$ cat config.mk
export PLATFORM = ihp-sg13g2
export DESIGN_NAME = gps_acq_scheduler_flat
export DESIGN_NICKNAME = d
export VERILOG_FILES = /design/src/rtl/gps_acq_if.sv /design/src/rtl/gps_acq_scheduler.sv /design/src/flat_wrapper.sv
export SDC_FILE = /design/constraint.sdc
export NUM_CORES = 1
export LEC_CHECK = 0
export BUFFER_PORTS_ARGS = -buffer_cell sg13g2_buf_4
export CORE_UTILIZATION = 42
export CTS_CLUSTER_DIAMETER = 30
export DETAILED_ROUTE_END_ITERATION = 8
export PLACE_DENSITY = 0.63
export RECOVER_POWER = 25
export SYNTH_ARGS = -nofsm -noshare
export SYNTH_HDL_FRONTEND = slang
export SYNTH_SLANG_ARGS = --single-unit
$ cat constraint.sdc
create_clock -name clk -period 1.8 [get_ports clk]
set_input_delay 0.36 -clock clk [delete_from_list [all_inputs] [get_ports clk]]
set_output_delay 0.36 -clock clk [all_outputs]
set_load 0.02 [all_outputs]
$ cat src/rtl/gps_acq_if.sv
// gps_acq_if -- signal bundle between the acquisition scheduler and its
// environment (receiver control, correlator engine, result sink).
//
// Control : start, abort, sat_first, sat_last, threshold -> scheduler
//           busy, done, err                                <- scheduler
// Engine  : eng_start, eng_sat, eng_delay, eng_doppler   <- scheduler
//           eng_done, eng_integrator                       -> scheduler
// Result  : res_valid, res_sat, res_delay, res_doppler,
//           res_peak, res_detect                           <- scheduler
//
// master = scheduler side, slave = environment side.
interface gps_acq_if;
    logic        start;
    logic        abort;
    logic [5:0]  sat_first;
    logic [5:0]  sat_last;
    logic [15:0] threshold;

    logic        eng_start;
    logic [5:0]  eng_sat;
    logic [9:0]  eng_delay;
    logic [31:0] eng_doppler;
    logic        eng_done;
    logic [15:0] eng_integrator;

    logic        res_valid;
    logic [5:0]  res_sat;
    logic [9:0]  res_delay;
    logic [31:0] res_doppler;
    logic [15:0] res_peak;
    logic        res_detect;

    logic        busy;
    logic        done;
    logic        err;

    modport master (
        input  start, abort, sat_first, sat_last, threshold,
        input  eng_done, eng_integrator,
        output eng_start, eng_sat, eng_delay, eng_doppler,
        output res_valid, res_sat, res_delay, res_doppler, res_peak, res_detect,
        output busy, done, err
    );

    modport slave (
        output start, abort, sat_first, sat_last, threshold,
        output eng_done, eng_integrator,
        input  eng_start, eng_sat, eng_delay, eng_doppler,
        input  res_valid, res_sat, res_delay, res_doppler, res_peak, res_detect,
        input  busy, done, err
    );
endinterface

$ cat src/rtl/gps_acq_scheduler.sv
// gps_acq_scheduler -- walks PRN x Doppler bin x code phase, issuing one
// correlator job per point through a start/done handshake, keeps the
// strongest point per PRN and reports it with a threshold decision.
//
// Ports:
//   clk  : system clock
//   rst  : synchronous, active-low reset
//   bus  : gps_acq_if.master (control, engine handshake, results, status)
//
// Parameters: DOPPLER_BINS (1..255), DOPPLER_BASE (NCO word of bin 0),
// DOPPLER_STEP (NCO increment per bin), TIMEOUT (max WAIT cycles per job).
module gps_acq_scheduler #(
    parameter int unsigned DOPPLER_BINS = 21,
    parameter logic [31:0] DOPPLER_BASE = 32'hFFF0_0000,
    parameter logic [31:0] DOPPLER_STEP = 32'h0001_0000,
    parameter int unsigned TIMEOUT      = 65535
) (
    input logic       clk,
    input logic       rst,
    gps_acq_if.master bus
);
    localparam logic [9:0]  LAST_DELAY = 10'd1022;
    localparam logic [7:0]  LAST_BIN   = 8'(DOPPLER_BINS - 1);
    localparam logic [15:0] LAST_WAIT  = 16'(TIMEOUT - 1);

    typedef enum logic [2:0] {IDLE, ISSUE, WAIT, REPORT, FINISH} state_t;

    typedef struct packed {
        logic [9:0]  delay;
        logic [31:0] doppler;
        logic [15:0] peak;
    } point_t;

    state_t      state, state_nx;
    logic [5:0]  sat;
    logic [5:0]  sat_last;
    logic [15:0] threshold;
    logic [9:0]  delay;
    logic [7:0]  bin;
    logic [31:0] doppler;
    point_t      best;
    logic [15:0] wait_cnt;
    logic        fin_hold;
    logic        err;

    logic cfg_ok, leave, accept, timed_out, prn_last_job;

    assign cfg_ok       = (bus.sat_first != 6'd0) && (bus.sat_last <= 6'd32) &&
                          (bus.sat_first <= bus.sat_last);
    assign leave        = (state != IDLE) && bus.abort;
    // abort wins over a simultaneous completion
    assign accept       = (state == WAIT) && bus.eng_done && !bus.abort;
    assign timed_out    = (wait_cnt == LAST_WAIT);
    assign prn_last_job = (delay == LAST_DELAY) && (bin == LAST_BIN);

    always_ff @(posedge clk) begin
        if (!rst) state <= IDLE;
        else      state <= state_nx;
    end

    always_comb begin
        state_nx = state;
        case (state)
            IDLE:    if (bus.start) state_nx = cfg_ok ? ISSUE : FINISH;
            ISSUE:   state_nx = WAIT;
            WAIT: begin
                if (bus.eng_done)   state_nx = prn_last_job ? REPORT : ISSUE;
                else if (timed_out) state_nx = FINISH;
            end
            REPORT:  state_nx = (sat == sat_last) ? FINISH : ISSUE;
            FINISH:  if (!fin_hold) state_nx = IDLE;
            default: state_nx = IDLE;
        endcase
        if (leave) state_nx = IDLE;

        bus.eng_start   = (state == ISSUE);
        bus.eng_sat     = sat;
        bus.eng_delay   = delay;
        bus.eng_doppler = doppler;
        bus.res_valid   = (state == REPORT);
        bus.res_sat     = sat;
        bus.res_delay   = best.delay;
        bus.res_doppler = best.doppler;
        bus.res_peak    = best.peak;
        bus.res_detect  = (state == REPORT) && (best.peak >= threshold);
        bus.busy        = (state != IDLE);
        // an invalid config parks one extra cycle in FINISH so done lands
        // two cycles after the start request
        bus.done        = (state == FINISH) && !fin_hold;
        bus.err         = err;
    end

    always_ff @(posedge clk) begin
        if (!rst) begin
            sat       <= '0;
            sat_last  <= '0;
            threshold <= '0;
            delay     <= '0;
            bin       <= '0;
            doppler   <= DOPPLER_BASE;
            best      <= '0;
            wait_cnt  <= '0;
            fin_hold  <= 1'b0;
            err       <= 1'b0;
        end else if (leave) begin
            fin_hold <= 1'b0;
        end else begin
            case (state)
                IDLE: if (bus.start) begin
                    sat_last  <= bus.sat_last;
                    threshold <= bus.threshold;
                    if (cfg_ok) begin
                        err     <= 1'b0;
                        sat     <= bus.sat_first;
                        bin     <= '0;
                        delay   <= '0;
                        doppler <= DOPPLER_BASE;
                        best    <= '0;
                    end else begin
                        err      <= 1'b1;
                        fin_hold <= 1'b1;
                    end
                end
                ISSUE: wait_cnt <= '0;
                WAIT: begin
                    if (accept) begin
                        // first job of a PRN seeds the best point; strict
                        // compare afterwards keeps the earliest of equal peaks
                        if ((bin == 8'd0 && delay == 10'd0) || bus.eng_integrator > best.peak)
                            best <= '{delay: delay, doppler: doppler, peak: bus.eng_integrator};
                        if (delay == LAST_DELAY) begin
                            delay <= '0;
                            if (bin != LAST_BIN) begin
                                bin     <= bin + 8'd1;
                                doppler <= doppler + DOPPLER_STEP;
                            end
                        end else begin
                            delay <= delay + 10'd1;
                        end
                    end else if (!bus.eng_done) begin
                        wait_cnt <= wait_cnt + 16'd1;
                        if (timed_out) err <= 1'b1;
                    end
                end
                REPORT: if (sat != sat_last) begin
                    sat     <= sat + 6'd1;
                    bin     <= '0;
                    delay   <= '0;
                    doppler <= DOPPLER_BASE;
                    best    <= '0;
                end
                FINISH:  fin_hold <= 1'b0;
                default: ;
            endcase
        end
    end
endmodule
$ cat src/flat_wrapper.sv
// flat-port wrapper written by rule: the top's interface ports become plain ports
module gps_acq_scheduler_flat 
#(
    parameter int unsigned DOPPLER_BINS = 21,
    parameter logic [31:0] DOPPLER_BASE = 32'hFFF0_0000,
    parameter logic [31:0] DOPPLER_STEP = 32'h0001_0000,
    parameter int unsigned TIMEOUT      = 65535
)
  (clk, rst, bus_start, bus_abort, bus_sat_first, bus_sat_last, bus_threshold, bus_eng_done, bus_eng_integrator, bus_eng_start, bus_eng_sat, bus_eng_delay, bus_eng_doppler, bus_res_valid, bus_res_sat, bus_res_delay, bus_res_doppler, bus_res_peak, bus_res_detect, bus_busy, bus_done, bus_err);
  gps_acq_if bus_i ();
  input logic clk;
  input logic rst;
  input wire logic [$bits(bus_i.start)-1:0] bus_start;
  input wire logic [$bits(bus_i.abort)-1:0] bus_abort;
  input wire logic [$bits(bus_i.sat_first)-1:0] bus_sat_first;
  input wire logic [$bits(bus_i.sat_last)-1:0] bus_sat_last;
  input wire logic [$bits(bus_i.threshold)-1:0] bus_threshold;
  input wire logic [$bits(bus_i.eng_done)-1:0] bus_eng_done;
  input wire logic [$bits(bus_i.eng_integrator)-1:0] bus_eng_integrator;
  output wire logic [$bits(bus_i.eng_start)-1:0] bus_eng_start;
  output wire logic [$bits(bus_i.eng_sat)-1:0] bus_eng_sat;
  output wire logic [$bits(bus_i.eng_delay)-1:0] bus_eng_delay;
  output wire logic [$bits(bus_i.eng_doppler)-1:0] bus_eng_doppler;
  output wire logic [$bits(bus_i.res_valid)-1:0] bus_res_valid;
  output wire logic [$bits(bus_i.res_sat)-1:0] bus_res_sat;
  output wire logic [$bits(bus_i.res_delay)-1:0] bus_res_delay;
  output wire logic [$bits(bus_i.res_doppler)-1:0] bus_res_doppler;
  output wire logic [$bits(bus_i.res_peak)-1:0] bus_res_peak;
  output wire logic [$bits(bus_i.res_detect)-1:0] bus_res_detect;
  output wire logic [$bits(bus_i.busy)-1:0] bus_busy;
  output wire logic [$bits(bus_i.done)-1:0] bus_done;
  output wire logic [$bits(bus_i.err)-1:0] bus_err;
  assign bus_i.start = bus_start;
  assign bus_i.abort = bus_abort;
  assign bus_i.sat_first = bus_sat_first;
  assign bus_i.sat_last = bus_sat_last;
  assign bus_i.threshold = bus_threshold;
  assign bus_i.eng_done = bus_eng_done;
  assign bus_i.eng_integrator = bus_eng_integrator;
  assign bus_eng_start = bus_i.eng_start;
  assign bus_eng_sat = bus_i.eng_sat;
  assign bus_eng_delay = bus_i.eng_delay;
  assign bus_eng_doppler = bus_i.eng_doppler;
  assign bus_res_valid = bus_i.res_valid;
  assign bus_res_sat = bus_i.res_sat;
  assign bus_res_delay = bus_i.res_delay;
  assign bus_res_doppler = bus_i.res_doppler;
  assign bus_res_peak = bus_i.res_peak;
  assign bus_res_detect = bus_i.res_detect;
  assign bus_busy = bus_i.busy;
  assign bus_done = bus_i.done;
  assign bus_err = bus_i.err;
  gps_acq_scheduler #(.DOPPLER_BINS(DOPPLER_BINS), .DOPPLER_BASE(DOPPLER_BASE), .DOPPLER_STEP(DOPPLER_STEP), .TIMEOUT(TIMEOUT)) u_core (.clk(clk), .rst(rst), .bus(bus_i));
endmodule
==> results of run 1 <==
-- Yosys cell counts --
master	count	area, µm²
a21o_1	9	114.3
a21oi_1	115	1043
a21oi_2	1	14.52
a221oi_1	7	101.6
a22oi_1	48	520.7
and2_1	47	426.4
and3_1	13	165.1
and4_1	5	72.58
buf_1	101	733.0
buf_2	29	263.1
buf_4	11	159.7
buf_8	4	94.35
dfrbpq_1	125	6124
inv_1	39	212.3
mux2_1	7	127.0
nand2_1	121	878.2
nand2_2	1	10.89
nand2b_1	39	353.8
nand3_1	25	226.8
nand3b_1	9	114.3
nand4_1	23	250.4
nor2_1	62	450.0
nor2_2	1	10.89
nor2b_1	22	199.6
nor3_1	18	163.3
nor3_2	2	32.66
nor4_1	58	631.4
nor4_2	4	87.09
o21ai_1	93	843.7
or2_1	6	54.43
or3_1	3	38.10
or4_1	6	87.09
tiehi	1	7.258
tielo	1	7.258
xnor2_1	29	420.9
xor2_1	13	188.7
-- registers in the layout, summed over array words and instances (netlist names) --
| register | count |
|---|---|
| u_core.wait_cnt | 16 |
| u_core.bus.eng_sat | 6 |
| u_core.threshold | 16 |
| u_core.bus.eng_delay | 10 |
| u_core.fin_hold | 1 |
| u_core.bus.eng_doppler | 16 |
| u_core.state | 3 |
| u_core.bus.err | 1 |
| u_core.bin | 8 |
| u_core.bus.res_doppler | 16 |
| u_core.bus.res_peak | 16 |
| u_core.sat_last | 6 |
| u_core.bus.res_delay | 10 |
-- report_power, final --
| part | internal (mW) | switching [mW] |
|---|---|---|
| sequential | 3.82 | 0.0401 |
| clock | 2.63 | 1.07 |
| combinational | 0.326 | 0.497 |
| total | 6.78 | 1.60 |
-- timing repair --
item,in CTS,in global routing
resized for setup,12,9
pin swaps,6,7
setup buffers,5,9
endpoints found under the hold margin,0,0
setup endpoints to repair,1,28
-- worst paths after layout --
| check | end | slack, ps | cells after the start |
|---|---|---|---|
| hold / removal | u_core.threshold[9]$_SDFFE_PN0P_ | 160 | 3 |
| setup reg to reg | u_core.bus.res_peak[12]$_SDFFE_PN0P_ | 150 | 11 |
| hold reg to reg | u_core.threshold[9]$_SDFFE_PN0P_ | 300 | 2 |
| setup / recovery | bus_res_detect | -30 | 7 |
-- tightest hold or removal path: cells and delay by family --
kind            cells  cell delay [ps]
compound gates      1               50
buf+inv             1               60
simple gates        1               30
-- layout make-up --
type                            instances  share of cell area
Sequential cell                       125              0.3085
Multi-Input combinational cell        787              0.3857
Clock inverter                          3           0.0008206
Inverter                               39             0.01094
Timing Repair Buffer                  304              0.1612
Tie cell                              157             0.05726
Clock buffer                           49             0.07558
-- cell families after synthesis --
logic type	Yosys count	synth area share
xor+xnor	42	0.04003
flops	125	0.4021
other cells	2	0.0009532
simple gates	465	0.2793
compound gates	273	0.1732
buf+inv	184	0.09603
mux	7	0.008340
-- layer usage --
layer   part of all wire  up-vias
Metal4             0.023        0
Metal5                 0        -
Metal2              0.53     3817
Metal3              0.45      155
Metal1                 -     4452
==> qor.csv, run 1 <==
stage,metric,value,unit
synthesis,syn_inst,1098,
sta,tightest_slew,311.6,ps
grt,top_usage_layer,Metal2,
synthesis,syn_area,0.01523,mm²
sta,grt_setup_unrepaired,yes,
sta,relSlewSlack,0.8757,
sta,hold_violations,0,
clocking,cts.sinks,125,
layout,final_cell_mix,"166 x buf_1, 125 x tiehi, 121 x nand2_1, 116 x dfrbpq_1, 114 x a21oi_1",
sta,maxSlewViolCount,0,
grt,grt_use_metal3,0.1535,
layout,stdcell_count,1464,
sta,min_period_over_period,1.018,
routing,drt-total-wl,36.61,mm
synthesis,synth-seq-area-share,0.4021,
setup_path,worst_path_max_delay_cell,dfrbpq_1,
run_status,violations,"fanout limit, setup timing",
setup_path,worstPathRequired,1440,ps
power_and_ir_drop,leakage,1098,nW
setup_path,setup.worst_path.start,u_core.state[1]$_SDFFE_PP0P_,
die,start_util,0.4239,
routing,wl_metal3,16.40,mm
setup_path,path_common_cell,o21ai_1,
layout,final_common_cell,buf_1,
setup_path,path_class,reg -> out,
clocking,cts_buffers,49,
layout,syn_to_final_growth,30.66,%
sta,fin_ws,-32.25,ps
sta,period_needed,1832,ps
die,io_pins,167,
setup_path,cpPeakStageDelay,220,ps
synthesis,ys_types,36,
grt,grt_overflow,0,
grt,track_usage,0.09577,
setup_path,critPathBufInv,2,
clocking,clkTransAtPathRegs,20,ps
layout,final_area,0.01990,mm²
routing,dr.first_iter.drc_count,448,
clocking,clockBufferDepth,3,
layout,multi_input_comb_area,0.007675,mm²
placed_design,pre_cts_ws,-68.53,ps
routing,drcViolationCount,0,
run_status,outcome,finished with violations,
sta,max_freq,0.5458,GHz
die,die_height,225.4,µm
sta,final.setup.tns,-32.25,ps
die,tapCellCount,0,
routing,wire_per_inst,25.01,µm
layout,final_nets,1512,
clocking,clock_latency,370,ps
grt,grt_antenna_before_repair,0,
routing,drt-metal2-wl,19.38,mm
placed_design,gp_congestion,0.5323,
setup_path,worst_r2r_startpoint,u_core.state[1]$_SDFFE_PP0P_,
setup_path,crit_family,simple AND/OR/NAND/NOR gates,
routing,ant_nets,0,
placed_design,dp_hpwl,28.73,mm
sta,setup_violations,1,
routing,wl_metal4,839,µm
setup_path,crit_chain,nand3b_1 > inv_1 > o21ai_1 > nor4_2 > o21ai_1 > o21ai_1 > buf_4,
routing,drt_pass1_iterations,4,
synthesis,synth-seq-cells,125,
setup_path,worstSetupStartpointType,flip-flop,
clocking,h-tree-depth,5,
grt,gr-usage-metal4,0.001292,
routing,vias,8424,
hold_path,worstHoldStart,bus_threshold[9],
routing,viasPerCell,5.754,
power_and_ir_drop,power_density,421.6,mW/mm²
die,dieArea,0.05082,mm²
die,die-width,225.4,µm
sta,drv_fanout,1,
die,core_area,0.03593,mm²
placed_design,postPlaceCellArea,0.01854,mm²
clocking,cts_tree,done,
layout,layout-drive-gt1-share,0.1469,
layout,fill_cells,2119,
sta,skew,7.000,ps
grt,use_metal2,0.2370,
grt,grt_start_max_net_pins,17,
clocking,hold_buffers,0,
layout,seq_area,0.006140,mm²
die,rows,50,
sta,holdWs,159.9,ps
layout,final_util,0.5539,
setup_path,cp_max_fo,4,
placed_design,port-buffer-count,134,
synthesis,avgSynthCellArea,13.87,µm²
setup_path,end_kind,primary output,
layout,n_antenna_cell,0,
setup_path,worstPathArrival,1470,ps
power_and_ir_drop,ir_worst_vdd,4.493,mV
placed_design,dpl.cell_count,1398,
synthesis,yosysWarnings,1,
grt,grt_pass1_wl,57.20,mm
power_and_ir_drop,power,8.389,mW
clocking,cts-root-buf,buf_8,
grt,grt_pass1_vias,8557,
hold_path,min_path_type,in -> reg,
flow_run,max_cap_violations,0,
Note: power is estimated with default switching activity, not from simulation.
==> inputs of run 2 (changes only) <==
--- a/config.mk
+++ b/config.mk
@@ -7,10 +7,12 @@
 export LEC_CHECK = 0
 export BUFFER_PORTS_ARGS = -buffer_cell sg13g2_buf_4
 export CORE_UTILIZATION = 42
+export CTS_BUF_LIST = sg13g2_buf_2
 export CTS_CLUSTER_DIAMETER = 30
 export DETAILED_ROUTE_END_ITERATION = 8
 export PLACE_DENSITY = 0.63
 export RECOVER_POWER = 25
+export SETUP_SLACK_MARGIN = 0.2
 export SYNTH_ARGS = -nofsm -noshare
 export SYNTH_HDL_FRONTEND = slang
 export SYNTH_SLANG_ARGS = --single-unit
==> qor.csv, run 2 (same netlist as run 1, synthesis figures left out) <==
stage,metric,value,unit
run_status,outcome,finished with violations,
run_status,violations,"fanout limit, setup timing",
layout,multi_input_comb_area,0.008190,mm²
layout,final_util,0.5669,
clocking,clkTransAtPathRegs,60,ps
die,die-width,225.4,µm
setup_path,worstPathArrival,1540,ps
clocking,cts-root-buf,buf_2,
setup_path,setup.worst_path.start,u_core.bus.res_peak[1]$_SDFFE_PN0P_,
clocking,cts_tree,done,
power_and_ir_drop,internal_power,4.770,mW
layout,fill_cells,2093,
power_and_ir_drop,p_sw,1.334,mW
setup_path,end_kind,primary output,
routing,viasPerCell,5.811,
sta,relSlewSlack,0.8364,
setup_path,worst_r2r_startpoint,u_core.state[2]$_SDFFE_PP0P_,
clocking,cts.sinks,125,
hold_path,worstHoldStart,bus_threshold[9],
routing,ant_nets,0,
sta,period_needed,1905,ps
layout,n_antenna_cell,0,
clocking,h-tree-depth,5,
grt,grt_pass1_vias,8774,
die,core_area,0.03593,mm²
sta,skew,18.01,ps
placed_design,dp_hpwl,28.73,mm
die,dieArea,0.05082,mm²
power_and_ir_drop,power.share.sequential,0.628,
layout,layout-drive-gt1-share,0.2161,
layout,syn_to_final_growth,33.71,%
layout,final_nets,1547,
placed_design,gp_congestion,0.5323,
layout,final_cell_mix,"160 x buf_1, 125 x tiehi, 116 x buf_4, 114 x nand2_1, 112 x dfrbpq_1",
sta,max_freq,0.5250,GHz
routing,drt-total-wl,38.03,mm
die,io_pins,167,
layout,seq_area,0.006147,mm²
routing,drt_pass1_iterations,5,
power_and_ir_drop,leakage,1066,nW
sta,setup_violations,12,
power_and_ir_drop,pwr-share-comb,0.163,
sta,holdWs,82.86,ps
power_and_ir_drop,power_density,299.8,mW/mm²
grt,grt_antenna_before_repair,0,
sta,tightest_slew,410.2,ps
clocking,clockBufferDepth,3,
power_and_ir_drop,ir_worst_vdd,3.468,mV
grt,grt_pass1_wl,58.60,mm
sta,drv_fanout,1,
clocking,clock_latency,440,ps
clocking,cts_buffers,49,
setup_path,worstSetupStartpointType,flip-flop,
setup_path,path_class,reg -> out,
die,tapCellCount,0,
routing,wire_per_inst,25.37,µm
placed_design,port-buffer-count,134,
routing,dr.first_iter.drc_count,471,
routing,drcViolationCount,0,
hold_path,min_path_type,in -> reg,
layout,final_common_cell,buf_1,
setup_path,cp_max_fo,3,
power_and_ir_drop,swShare,0.2185,
flow_run,max_cap_violations,0,
sta,fin_ws,-104.9,ps
die,start_util,0.4239,
power_and_ir_drop,pwr-share-clk,0.209,
setup_path,worstPathRequired,1440,ps
routing,vias,8710,
sta,hold_violations,0,
grt,grt_start_max_net_pins,17,
die,die_height,225.4,µm
grt,grt_overflow,0,
grt,track_usage,0.09790,
sta,min_period_over_period,1.058,
die,rows,50,
sta,grt_setup_unrepaired,yes,
sta,maxSlewViolCount,0,
power_and_ir_drop,power,6.105,mW
==> run 2: cell count changes in the layout (fill, tap and decap cells not counted), sizes merged <==
| cell | before | now |
|---|---|---|
| buf | 353 | 388 |
==> run 2: worst paths after layout <==
check	cells past startpoint	endpoint	slack (ps)
min	3	u_core.threshold[9]$_SDFFE_PN0P_	80
max	8	bus_res_detect	-100
min reg2reg	2	u_core.threshold[11]$_SDFFE_PN0P_	310
max reg2reg	19	u_core.state[2]$_SDFFE_PP0P_	-70
==> run 2: what timing repair did <==
| action | in CTS | in global routing |
|---|---|---|
| resized for setup | 99 | 57 |
| setup buffers | 35 | 14 |
| hold buffers | 0 | 0 |
| cloned | 0 | 0 |
| pin swaps | 75 | 39 |
| hold endpoints to repair | 0 | 0 |
| setup endpoints to repair | 46 | 103 |
==> run 2: power by group through the flow <==
stage	Combinational (mW)	Clock (mW)	Sequential [mW]
3_5_place_dp	0.808	0	3.89
3_3_place_gp	0.802	0	3.89
6_report	0.996	1.27	3.83
4_1_cts	0.920	1.29	3.83
5_1_grt	1.08	1.44	3.83
2_1_floorplan	0.507	0	3.88
==> run 2: stage by stage <==
step	instance area, µm²	setup TNS (ps)	setup WS, ps	cells
2_1_floorplan	16360	0	220.8	1253
3_3_place_gp	18540	-582.6	-59.22	1398
3_5_place_dp	18540	-1124	-68.53	1398
4_1_cts	20030	-148.0	-122.7	1485
5_1_grt	20360	-6075	-308.6	1499
6_report	20360	-300.5	-104.9	1499
==> run 2: layout make-up <==
type	instances	area share
Inverter	39	0.01078
Multi-Input combinational cell	787	0.4022
Clock buffer	49	0.02183
Sequential cell	125	0.3019
Timing Repair Buffer	339	0.2066
Clock inverter	3	0.0008019
Tie cell	157	0.05595
==> run 2: metal layers <==
| layer | track usage | routed length (µm) |
|---|---|---|
| Metal2 | 0.2459 | 20320 |
| Metal3 | 0.1544 | 16580 |
| Metal4 | 0.0008615 | 1095 |
| Metal5 | 0 | 41 |
==> run 2: worst max-delay path, cell delays in order, from the launching register on <==
cell	delay (ps)
dfrbpq_2	210
nand2b_1	70
a21oi_2	80
a221oi_1	50
o21ai_1	190
a21o_1	190
a21oi_1	90
o21ai_1	110
buf_4	130
==> inputs of run 3 (changes only) <==
--- a/config.mk
+++ b/config.mk
@@ -10,7 +10,7 @@
 export CTS_BUF_LIST = sg13g2_buf_2
 export CTS_CLUSTER_DIAMETER = 30
 export DETAILED_ROUTE_END_ITERATION = 8
-export PLACE_DENSITY = 0.63
+export PLACE_DENSITY = 0.69
 export RECOVER_POWER = 25
 export SETUP_SLACK_MARGIN = 0.2
 export SYNTH_ARGS = -nofsm -noshare
==> qor.csv, run 3 (same netlist as run 1, synthesis figures left out) <==
stage,metric,value,unit
setup_path,r2r-end,u_core.bus.eng_delay[2]$_SDFFE_PN0P_,
grt,grt_pass1_wl,55.53,mm
placed_design,dp_hpwl,28.23,mm
die,dieArea,0.05082,mm²
die,start_util,0.4239,
setup_path,worst_r2r_startpoint,u_core.state[1]$_SDFFE_PP0P_,
layout,fill_cells,2120,
setup_path,end_kind,primary output,
setup_path,path_common_cell,o21ai_1,
placed_design,port-buffer-count,134,
sta,maxSlewViolCount,0,
routing,wl_metal4,1.127,mm
power_and_ir_drop,leakage,1094,nW
grt,grt_antenna_before_repair,0,
sta,grt_setup_unrepaired,yes,
setup_path,worstPathRequired,1440,ps
routing,drt-total-wl,36.90,mm
sta,relSlewSlack,0.8725,
die,tapCellCount,0,
setup_path,cp_max_fo,3,
setup_path,worst_path_max_delay_cell,dfrbpq_2,
routing,dr.first_iter.drc_count,546,
routing,ant_nets,0,
die,rows,50,
clocking,cts-root-buf,buf_2,
routing,viasPerCell,5.766,
power_and_ir_drop,ir_worst_vdd,12.41,mV
sta,setup_violations,1,
setup_path,crit_chain,inv_1 > o21ai_1 > o21ai_1 > o21ai_1 > a21o_1 > o21ai_1 > o21ai_1 > buf_4,
clocking,h-tree-depth,5,
routing,drt-metal2-wl,19.99,mm
die,die-width,225.4,µm
routing,top_layer,Metal5,
layout,layout-drive-gt1-share,0.2020,
power_and_ir_drop,power_density,305.1,mW/mm²
routing,vias,8649,
die,core_area,0.03593,mm²
layout,final_cell_mix,"158 x buf_1, 125 x tiehi, 120 x nand2_1, 115 x buf_4, 110 x a21oi_1",
placed_design,pre_cts_ws,-65.59,ps
grt,grt_overflow,0,
routing,wl_metal3,15.76,mm
layout,final_common_cell,buf_1,
sta,fin_ws,-79.30,ps
clocking,clkTransAtPathRegs,50,ps
setup_path,ff2ff_setup_slack,160,ps
sta,skew,23.33,ps
grt,grt_start_max_net_pins,17,
setup_path,setup.worst_path.start,u_core.bus.res_peak[3]$_SDFFE_PN0P_,
layout,final_nets,1548,
placed_design,gp_congestion,0.5279,
run_status,outcome,finished with violations,
sta,holdWs,93.13,ps
layout,syn_to_final_growth,30.21,%
hold_path,worstHoldStart,bus_threshold[9],
routing,drt_pass1_iterations,4,
die,io_pins,167,
hold_path,min_path_cells,3,
layout,final_area,0.01983,mm²
setup_path,reg2regPathDepth,11,
run_status,violations,"fanout limit, setup timing",
clocking,cts_tree,done,
sta,tightest_slew,319.7,ps
setup_path,path_class,reg -> out,
hold_path,whs_endpoint,u_core.threshold[9]$_SDFFE_PN0P_,
clocking,cts.sinks,125,
hold_path,min_path_type,in -> reg,
sta,period_needed,1879,ps
layout,n_antenna_cell,0,
flow_run,max_cap_violations,0,
clocking,clockBufferDepth,3,
setup_path,cpPeakStageDelay,200,ps
die,die_height,225.4,µm
routing,drcViolationCount,0,
sta,drv_fanout,1,
setup_path,worstSetupStartpointType,flip-flop,
sta,max_freq,0.5321,GHz
placed_design,postPlaceCellArea,0.01848,mm²
grt,grt_pass1_vias,8332,
grt,track_usage,0.09219,
sta,min_period_over_period,1.044,
routing,wire_per_inst,24.60,µm
setup_path,worstPathArrival,1520,ps
clocking,cts_buffers,49,
clocking,clock_latency,440,ps
sta,hold_violations,0,
## run 3: cell types whose count changed in the layout (fill, tap and decap cells not counted), moves of 2 or more
cell	before	now
a21oi_1	103	110
a21oi_2	13	6
buf_1	160	158
buf_16	9	3
buf_2	71	89
buf_8	32	24
dfrbpq_1	112	106
dfrbpq_2	13	19
inv_1	38	41
inv_2	4	1
nand2_1	114	120
nand2_2	8	2
nor4_1	20	34
nor4_2	42	28
## run 3: critical path: cells and delay by family, from the launching register on
kind	cells	cell delay [ps]
DFF	1	200
AOI/OAI and AO/OA	6	710
buffers and inverters	2	200
## run 3: how the worst max path moves through the flow
stage	end	slack (ps)	cells after the start
6_report	bus_res_detect	-80	8
5_1_grt	bus_res_detect	-230	8
3_3_place_gp	u_core.bus.res_doppler[23]$_SDFFE_PN0P_	-70	11
4_1_cts	bus_res_detect	-110	8
3_5_place_dp	u_core.bus.res_doppler[23]$_SDFFE_PN0P_	-70	11
2_1_floorplan	u_core.bus.eng_delay[8]$_SDFFE_PN0P_	220	9
## run 3: metal layers
| metal | vias up | track usage |
|---|---|---|
| Metal5 | - | 0 |
| Metal4 | 3 | 0.001120 |
| Metal3 | 227 | 0.1433 |
| Metal2 | 3905 | 0.2340 |
| Metal1 | 4514 | - |
## run 3: where the power goes
| part | switching [mW] | total (mW) | internal (mW) |
|---|---|---|---|
| logic | 0.534 | 0.931 | 0.396 |
| clock network | 0.745 | 1.28 | 0.539 |
| registers | 0.0390 | 3.84 | 3.80 |
| total | 1.32 | 6.05 | 4.73 |
## run 3: stage by stage
| step | util | cells | setup TNS, ps | total power [mW] |
|---|---|---|---|---|
| 2_1_floorplan | - | 1253 | 0 | 4.390 |
| 3_3_place_gp | 0.5143 | 1395 | -187.0 | 4.673 |
| 3_5_place_dp | 0.5145 | 1396 | -572.7 | 4.688 |
| 4_1_cts | 0.5316 | 1457 | -105.6 | 5.934 |
| 5_1_grt | 0.5520 | 1500 | -231.4 | 6.290 |
| 6_report | 0.5520 | 1500 | -79.30 | 6.052 |
## run 3: cell type report
cell class	count	area, µm²	area share
Clock inverter	3	16.33	0.0008234
Sequential cell	125	6158	0.3105
Timing Repair Buffer	340	3881	0.1957
Clock buffer	49	444.5	0.02242
Inverter	39	214.1	0.01080
Tie cell	157	1139	0.05746
Multi-Input combinational cell	787	7978	0.4023
## run 3: timing repair
action / CTS / global route
hold buffers: 0 / 0
gates cloned: 0 / 0
gates resized for setup: 22 / 114
pin swaps: 9 / 40
setup endpoints to repair: 58 / 98
setup buffers: 9 / 43
